## src/rtl/disk_write_arbiter_pkg.sv

```systemverilog
// Shared types and constants for the disk write-port arbiter.
package disk_arb_pkg;

    localparam int NUM_REQ = 3;
    localparam int DATA_W  = 12;
    localparam int ADDR_W  = 8;
    localparam int EN_W    = 3;

    localparam int REQ_NORMAL = 0;
    localparam int REQ_READ   = 1;
    localparam int REQ_RAID   = 2;

    typedef enum logic [1:0] {
        IDLE,
        ISSUE,
        WAIT_ACK,
        DONE
    } arb_state_t;

    function automatic logic [NUM_REQ-1:0] req_onehot(input logic [1:0] idx);
        logic [NUM_REQ-1:0] v;
        v = '0;
        if (idx < 2'(NUM_REQ)) v[idx] = 1'b1;
        return v;
    endfunction

    // Round-robin pointer advance, wrapping modulo NUM_REQ.
    function automatic logic [1:0] next_ptr(input logic [1:0] idx);
        return (idx >= 2'(NUM_REQ - 1)) ? 2'd0 : idx + 2'd1;
    endfunction

endpackage

```

## src/rtl/disk_write_arbiter_picker.sv

```systemverilog
// Combinational 3-way selector: round-robin from ptr (mode 0) or fixed priority 0 > 1 > 2 (mode 1).
module rr_picker3
    import disk_arb_pkg::*;
(
    input  logic [2:0] req,
    input  logic [1:0] ptr,
    input  logic       mode,
    output logic [2:0] gnt,
    output logic [1:0] gnt_idx
);

    always_comb begin
        logic       found;
        logic [2:0] start;
        logic [2:0] cand;
        gnt     = '0;
        gnt_idx = '0;
        found   = 1'b0;
        start   = mode ? 3'd0 : {1'b0, ptr};
        if (start >= 3'(NUM_REQ)) start = 3'd0;
        for (int k = 0; k < NUM_REQ; k++) begin
            cand = start + 3'(k);
            if (cand >= 3'(NUM_REQ)) cand = cand - 3'(NUM_REQ);
            if (!found && req[cand[1:0]]) begin
                found              = 1'b1;
                gnt[cand[1:0]]     = 1'b1;
                gnt_idx            = cand[1:0];
            end
        end
    end

endmodule

```

## src/rtl/disk_write_arbiter.sv

```systemverilog
// Arbitrates three requesters onto the single disk write port.
// Optional ack timeout enabled by defining DISK_WR_TIMEOUT_EN.
module disk_write_arbiter
    import disk_arb_pkg::*;
#(
    parameter int PRIO_MODE   = 0,
    parameter int ACK_TIMEOUT = 255
) (
    input  logic                        clk,
    input  logic                        reset,
    input  logic [NUM_REQ-1:0]          req_valid,
    input  logic [NUM_REQ*DATA_W-1:0]   req_wr_disk_0,
    input  logic [NUM_REQ*DATA_W-1:0]   req_wr_disk_1,
    input  logic [NUM_REQ*DATA_W-1:0]   req_wr_disk_2,
    input  logic [NUM_REQ*EN_W-1:0]     req_en_wr_mem,
    input  logic [NUM_REQ*ADDR_W-1:0]   req_address,
    output logic [NUM_REQ-1:0]          req_ready,
    output logic [NUM_REQ-1:0]          req_done,
    output logic [NUM_REQ-1:0]          req_err,
    input  logic                        out_valid_wr,
    output logic [DATA_W-1:0]           wr_disk_0,
    output logic [DATA_W-1:0]           wr_disk_1,
    output logic [DATA_W-1:0]           wr_disk_2,
    output logic [EN_W-1:0]             en_wr_mem,
    output logic [ADDR_W-1:0]           address,
    output logic                        wr_valid,
    output logic                        busy
);

    localparam logic PRIO_FIXED = (PRIO_MODE != 0);

    logic [DATA_W-1:0] d0_arr [NUM_REQ];
    logic [DATA_W-1:0] d1_arr [NUM_REQ];
    logic [DATA_W-1:0] d2_arr [NUM_REQ];
    logic [EN_W-1:0]   en_arr [NUM_REQ];
    logic [ADDR_W-1:0] ad_arr [NUM_REQ];

    for (genvar gi = 0; gi < NUM_REQ; gi++) begin : g_unpack
        assign d0_arr[gi] = req_wr_disk_0[gi*DATA_W +: DATA_W];
        assign d1_arr[gi] = req_wr_disk_1[gi*DATA_W +: DATA_W];
        assign d2_arr[gi] = req_wr_disk_2[gi*DATA_W +: DATA_W];
        assign en_arr[gi] = req_en_wr_mem[gi*EN_W +: EN_W];
        assign ad_arr[gi] = req_address[gi*ADDR_W +: ADDR_W];
    end

    arb_state_t        state_q, state_d;
    logic [1:0]        rr_ptr_q, rr_ptr_d;
    logic [1:0]        owner_q, owner_d;
    logic [DATA_W-1:0] wr_disk_0_q, wr_disk_0_d;
    logic [DATA_W-1:0] wr_disk_1_q, wr_disk_1_d;
    logic [DATA_W-1:0] wr_disk_2_q, wr_disk_2_d;
    logic [EN_W-1:0]   en_wr_mem_q, en_wr_mem_d;
    logic [ADDR_W-1:0] address_q, address_d;
    logic              wr_valid_q, wr_valid_d;
    logic              busy_q, busy_d;
    logic [2:0]        req_ready_q, req_ready_d;
    logic [2:0]        req_done_q, req_done_d;

    logic [2:0] gnt;
    logic [1:0] gnt_idx;

    rr_picker3 u_picker (
        .req     (req_valid),
        .ptr     (rr_ptr_q),
        .mode    (PRIO_FIXED),
        .gnt     (gnt),
        .gnt_idx (gnt_idx)
    );

`ifdef DISK_WR_TIMEOUT_EN
    localparam logic [7:0] ACK_LIMIT = 8'(ACK_TIMEOUT);
    logic [7:0] cnt_q, cnt_d;
    logic       timed_out_q, timed_out_d;
    logic [2:0] req_err_q, req_err_d;
`else
    logic [7:0] unused_timeout;
    assign unused_timeout = 8'(ACK_TIMEOUT);
`endif

    always_comb begin
        state_d     = state_q;
        rr_ptr_d    = rr_ptr_q;
        owner_d     = owner_q;
        wr_disk_0_d = wr_disk_0_q;
        wr_disk_1_d = wr_disk_1_q;
        wr_disk_2_d = wr_disk_2_q;
        en_wr_mem_d = en_wr_mem_q;
        address_d   = address_q;
        wr_valid_d  = wr_valid_q;
        req_ready_d = '0;
        req_done_d  = '0;
`ifdef DISK_WR_TIMEOUT_EN
        cnt_d       = cnt_q;
        timed_out_d = timed_out_q;
        req_err_d   = '0;
`endif
        case (state_q)
            IDLE: begin
                if (|req_valid) begin
                    owner_d     = gnt_idx;
                    wr_disk_0_d = d0_arr[gnt_idx];
                    wr_disk_1_d = d1_arr[gnt_idx];
                    wr_disk_2_d = d2_arr[gnt_idx];
                    en_wr_mem_d = en_arr[gnt_idx];
                    address_d   = ad_arr[gnt_idx];
                    req_ready_d = gnt;
`ifdef DISK_WR_TIMEOUT_EN
                    timed_out_d = 1'b0;
`endif
                    // A write with no lanes enabled never touches memory.
                    state_d = (en_arr[gnt_idx] == '0) ? DONE : ISSUE;
                end
            end
            ISSUE: begin
                wr_valid_d = 1'b1;
                state_d    = WAIT_ACK;
`ifdef DISK_WR_TIMEOUT_EN
                cnt_d      = '0;
`endif
            end
            WAIT_ACK: begin
                if (out_valid_wr) begin
                    wr_valid_d = 1'b0;
                    state_d    = DONE;
                end
`ifdef DISK_WR_TIMEOUT_EN
                else if (cnt_q + 8'd1 == ACK_LIMIT) begin
                    wr_valid_d  = 1'b0;
                    state_d     = DONE;
                    timed_out_d = 1'b1;
                end else begin
                    cnt_d = cnt_q + 8'd1;
                end
`endif
            end
            DONE: begin
                req_done_d  = req_onehot(owner_q);
`ifdef DISK_WR_TIMEOUT_EN
                req_err_d   = timed_out_q ? req_onehot(owner_q) : '0;
`endif
                wr_disk_0_d = '0;
                wr_disk_1_d = '0;
                wr_disk_2_d = '0;
                en_wr_mem_d = '0;
                address_d   = '0;
                rr_ptr_d    = next_ptr(owner_q);
                state_d     = IDLE;
            end
            default: state_d = IDLE;
        endcase
        busy_d = (state_d != IDLE);
    end

    always_ff @(posedge clk) begin
        if (!reset) begin
            state_q     <= IDLE;
            rr_ptr_q    <= '0;
            owner_q     <= '0;
            wr_disk_0_q <= '0;
            wr_disk_1_q <= '0;
            wr_disk_2_q <= '0;
            en_wr_mem_q <= '0;
            address_q   <= '0;
            wr_valid_q  <= 1'b0;
            busy_q      <= 1'b0;
            req_ready_q <= '0;
            req_done_q  <= '0;
`ifdef DISK_WR_TIMEOUT_EN
            cnt_q       <= '0;
            timed_out_q <= 1'b0;
            req_err_q   <= '0;
`endif
        end else begin
            state_q     <= state_d;
            rr_ptr_q    <= rr_ptr_d;
            owner_q     <= owner_d;
            wr_disk_0_q <= wr_disk_0_d;
            wr_disk_1_q <= wr_disk_1_d;
            wr_disk_2_q <= wr_disk_2_d;
            en_wr_mem_q <= en_wr_mem_d;
            address_q   <= address_d;
            wr_valid_q  <= wr_valid_d;
            busy_q      <= busy_d;
            req_ready_q <= req_ready_d;
            req_done_q  <= req_done_d;
`ifdef DISK_WR_TIMEOUT_EN
            cnt_q       <= cnt_d;
            timed_out_q <= timed_out_d;
            req_err_q   <= req_err_d;
`endif
        end
    end

`ifdef DISK_WR_TIMEOUT_EN
    assign req_err = req_err_q;
`else
    assign req_err = '0;
`endif

    assign req_ready = req_ready_q;
    assign req_done  = req_done_q;
    assign wr_disk_0 = wr_disk_0_q;
    assign wr_disk_1 = wr_disk_1_q;
    assign wr_disk_2 = wr_disk_2_q;
    assign en_wr_mem = en_wr_mem_q;
    assign address   = address_q;
    assign wr_valid  = wr_valid_q;
    assign busy      = busy_q;

endmodule

```

## config.mk

```make
export PLATFORM = ihp-sg13g2
export DESIGN_NAME = disk_write_arbiter
export DESIGN_NICKNAME = d
export VERILOG_FILES = /design/src/rtl/disk_write_arbiter_pkg.sv /design/src/rtl/disk_write_arbiter_picker.sv /design/src/rtl/disk_write_arbiter.sv
export SDC_FILE = /design/constraint.sdc
export NUM_CORES = 1
export LEC_CHECK = 0
export BUFFER_PORTS_ARGS = -buffer_cell sg13g2_buf_2
export CAP_MARGIN = 40
export CORE_ASPECT_RATIO = 1.75
export CORE_MARGIN = 20
export CORE_UTILIZATION = 52
export DETAILED_ROUTE_END_ITERATION = 10
export HOLD_SLACK_MARGIN = 0.15
export PLACE_DENSITY = 0.88
export SLEW_MARGIN = 0
export SYNTH_ARGS = -nofsm -noshare
export SYNTH_HDL_FRONTEND = slang
export SYNTH_SLANG_ARGS = --single-unit
```

## constraint.sdc

```tcl
create_clock -name clk -period 2.2 [get_ports clk]
set_input_delay 0.44 -clock clk [delete_from_list [all_inputs] [get_ports clk]]
set_output_delay 0.44 -clock clk [all_outputs]
set_load 0.02 [all_outputs]
```

==> results.md <==
* Status: finished with violations
* Failing checks: max-fanout violations
* GR Layer Usage Metal2 at 0.298
* Worst setup SP type: flip-flop
* Post-synthesis mux area share at 0.0858
* Worst Hold Path EP: wr_disk_0[4]
* Largest family of logic cells by synthesized area: compound AO/OA/AOI/OAI gates
* Synth Instances at 427
* Synthesis Warnings at 1
* RD Place Congestion at 0.643
* Least-Margin Pin Slew at 0.474 ns
* Routed length per instance at 26.9 um
* Most common cell after layout, fill and taps aside: buf_2
* Netlist cell types at 34
* CP delay by family, top: simple AND/OR/NAND/NOR gates
* Max-fanout violation count at 1
* Worst-Skew Late Latency at 0.29 ns
* Hold path cells at 2
* Fin. Hold Viols at 0
* CTS Hold Buffers Added at 0
* Antenna violations before repair at 0
* Post-cts repair resize count at 0
* Worst-path clk slew at 0.03 ns
* CP Cell Sequence: nand2b_1 > a21oi_2 > nor2_1 > buf_8 > buf_1 > mux2_1 > a21o_1
* Worst setup startpoint: rr_ptr_q[0]
* Pin count of the biggest net entering global routing at 17
* Chip Width at 126 um
* Clock power frac at 0.338
* H-tree depth at 4
* Max stage delay cell, worst path: dfrbpq_1
* Starting Density at 0.534
* Root Driver: buf_8
* Yosys reg bits at 61
* Post-synthesis sequential area ratio at 0.441
* Xor and xnor area share after synthesis at 0.00214
* N_diodes at 0
* DIE AREA at 0.0241 sq mm
* Post-route cell area at 0.00965 sq mm
* Share of cells above drive strength 1 at 0.330
* Arr. time, crit path at 1.82 ns
* GR Util All Layers at 0.109
* Max IR drop VDD at 9.12 mV
* Max-slew violations at 0
* Min-delay src: wr_disk_0[4]
* First-iteration detailed-routing DRC count at 249
* Vias per cell at 5.54
* Max Cap Viol at 0
* Tap cell count at 0
* Vias post-DR at 3,936
* CTS tree: built
* Leak pwr at 273 nW
* Power density over the cells at 455 mW/mm^2
* Syn_area_per_cell at 15.9 sq um
* Gr ovfl total at 0
* Switching part of the total at 0.240
* Core area at 0.0127 sq mm
* Port Buf Inserts at 201
* Drt first pass iters at 4
* Half-perimeter wire length after placement at 15,900 um
* R2r worst-path depth at 7
* Die Y at 191 um
* DRC at 0
* I/O Pins at 205
* Fin crit period at 1.65 ns
* Kind of critical path: reg2reg
* Worst EP required at 2.37 ns
* CTS Buf Count at 17
* Complex-gate fraction of the synthesized area at 0.195
* First-pass GRT wire length at 28,200 um
* Detail Route Antenna Nets at 0
* Commonest cells after routing, fill and taps aside: buf_2 (204), o21ai_1 (73), dfrbpq_1 (61), tiehi (61), nand3_1 (49)
* Crit-path max cell delay at 0.27 ns
* Post-synthesis cell area at 0.00677 sq mm
* Grt Metal4 use at 0.00275
* Simple-gate area share of the yosys netlist at 0.169
* CTS Sinks at 61
* Post-Route Skew at 0.0109 ns
* Post-CTS setup buffer count at 0
* Crit share post-route at 0.751
* WL final at 19,100 um
* Final Net Count at 856
* Internal power component at 3.34 mW
* Vias in the first global route at 3,841
* CP Capture Type: flip-flop
* Hold Crit Class: reg2reg
* Final setup fails at 0
* RSZ-0062 raised after global routing: false
* Worst R2R Setup Slack at 0.55 ns
* Metal3 Usage GRT at 0.155
* Reg power frac at 0.439
* Area after DPL at 0.00889 sq mm
* F_max at 606 MHz
* WP buf/inv at 2
* GR peak layer: Metal2
* Combinational fraction of design power at 0.223
* FF-to-FF End: wr_disk_0[5]
* Setup TNS at 0 ns
* CP max FO at 8
* Synth-to-Final Area Change at 42.6%
* Relative slew slack at 0.811
* Num rows at 39
* NetSw at 1.05 mW
* Reg2reg start: rr_ptr_q[0]
* CTS max path bufs at 2
## flip-flops by register name (all words and copies together) (netlist names)
| signal | flops |
|---|---|
| rr_ptr_q | 2 |
| wr_disk_2 | 12 |
| req_done | 3 |
| wr_disk_1 | 12 |
| wr_valid | 1 |
| state_q | 2 |
| wr_disk_0 | 12 |
| en_wr_mem | 3 |
| req_ready | 3 |
| address | 8 |
| busy | 1 |
| owner_q | 2 |
## metrics by stage
step / total power, mW / hold WS (ns) / cells / setup WS, ns / utilization
floorplan: 2.53 / 0.261 / 489 / 0.782 / -
global placement: 2.88 / 0.274 / 690 / 0.356 / 0.702
detailed placement: 2.91 / 0.275 / 690 / 0.297 / 0.702
CTS: 4.41 / 0.282 / 710 / 0.516 / 0.762
global route: 4.56 / 0.299 / 710 / 0.434 / 0.762
finish: 4.39 / 0.279 / 710 / 0.549 / 0.762
## routing by layer
| metal | part of all wire | wire, um | vias to the layer above |
|---|---|---|---|
| Metal1 | - | - | 2026 |
| Metal2 | 0.55 | 10600 | 1774 |
| Metal3 | 0.41 | 7810 | 134 |
| Metal4 | 0.038 | 718 | 2 |
| Metal5 | 0.00026 | 5 | - |
## logic make-up (layout without fill, tap and decap cells)
group / Yosys count / count (layout)
buffers and inverters: 83 / 304
AND/OR/NAND/NOR: 121 / 121
multiplexers: 32 / 32
AO/OA/AOI/OAI: 127 / 127
other: 2 / 64
flip-flops: 61 / 61
XOR/XNOR: 1 / 1
## worst max path at each step
stage / cells after the start / end
floorplan: 9 / address[0]
global placement: 7 / wr_disk_0[1]
detailed placement: 9 / wr_disk_0[5]
CTS: 6 / wr_disk_1[10]
global route: 7 / wr_disk_0[5]
finish: 7 / wr_disk_0[5]
## tightest hold or removal path, cell delays in order, from the launching register on
cell and delay [ns]:
dfrbpq_1 0.17, nand2_1 0.04, o21ai_1 0.04
## synthesized netlist by cell type (all sizes together)
| library cell | number | area (sq um) |
|---|---|---|
| o21ai | 73 | 662 |
| dfrbpq | 61 | 2990 |
| nand3 | 49 | 445 |
| inv | 44 | 241 |
| buf | 39 | 461 |
| a21o | 36 | 457 |
| mux2 | 32 | 581 |
| nand2 | 25 | 181 |
| and3 | 12 | 152 |
| nor2 | 12 | 98.0 |
| a21oi | 8 | 83.5 |
| a22oi | 7 | 75.9 |
| nor3 | 5 | 59.9 |
| nand2b | 4 | 47.2 |
| or3 | 4 | 50.8 |
| a221oi | 3 | 43.5 |
| and2 | 3 | 27.2 |
| nor2b | 3 | 30.8 |
| nor4 | 2 | 32.7 |
| nand3b | 1 | 12.7 |
| or2 | 1 | 9.07 |
| tiehi | 1 | 7.26 |
| tielo | 1 | 7.26 |
| xnor2 | 1 | 14.5 |
## cell type report
cell class / instances / area, sq um
Clock buffer: 17 / 749
Clock inverter: 3 / 16.3
Fill cell: 524 / 3010
Inverter: 44 / 241
Multi-Input combinational cell: 281 / 3060
Sequential cell: 61 / 2990
Tie cell: 64 / 464
Timing Repair Buffer: 240 / 2130
## power by group through the flow
stage	combinational, mW	sequential [mW]	clock (mW)
after floorplan	0.495	2.04	0
after global placement	0.948	1.93	0
after detailed placement	0.972	1.94	0
after CTS	0.980	1.93	1.51
after global routing	1.06	1.94	1.56
final	0.979	1.93	1.48
Note: power is estimated with default switching activity, not from simulation.
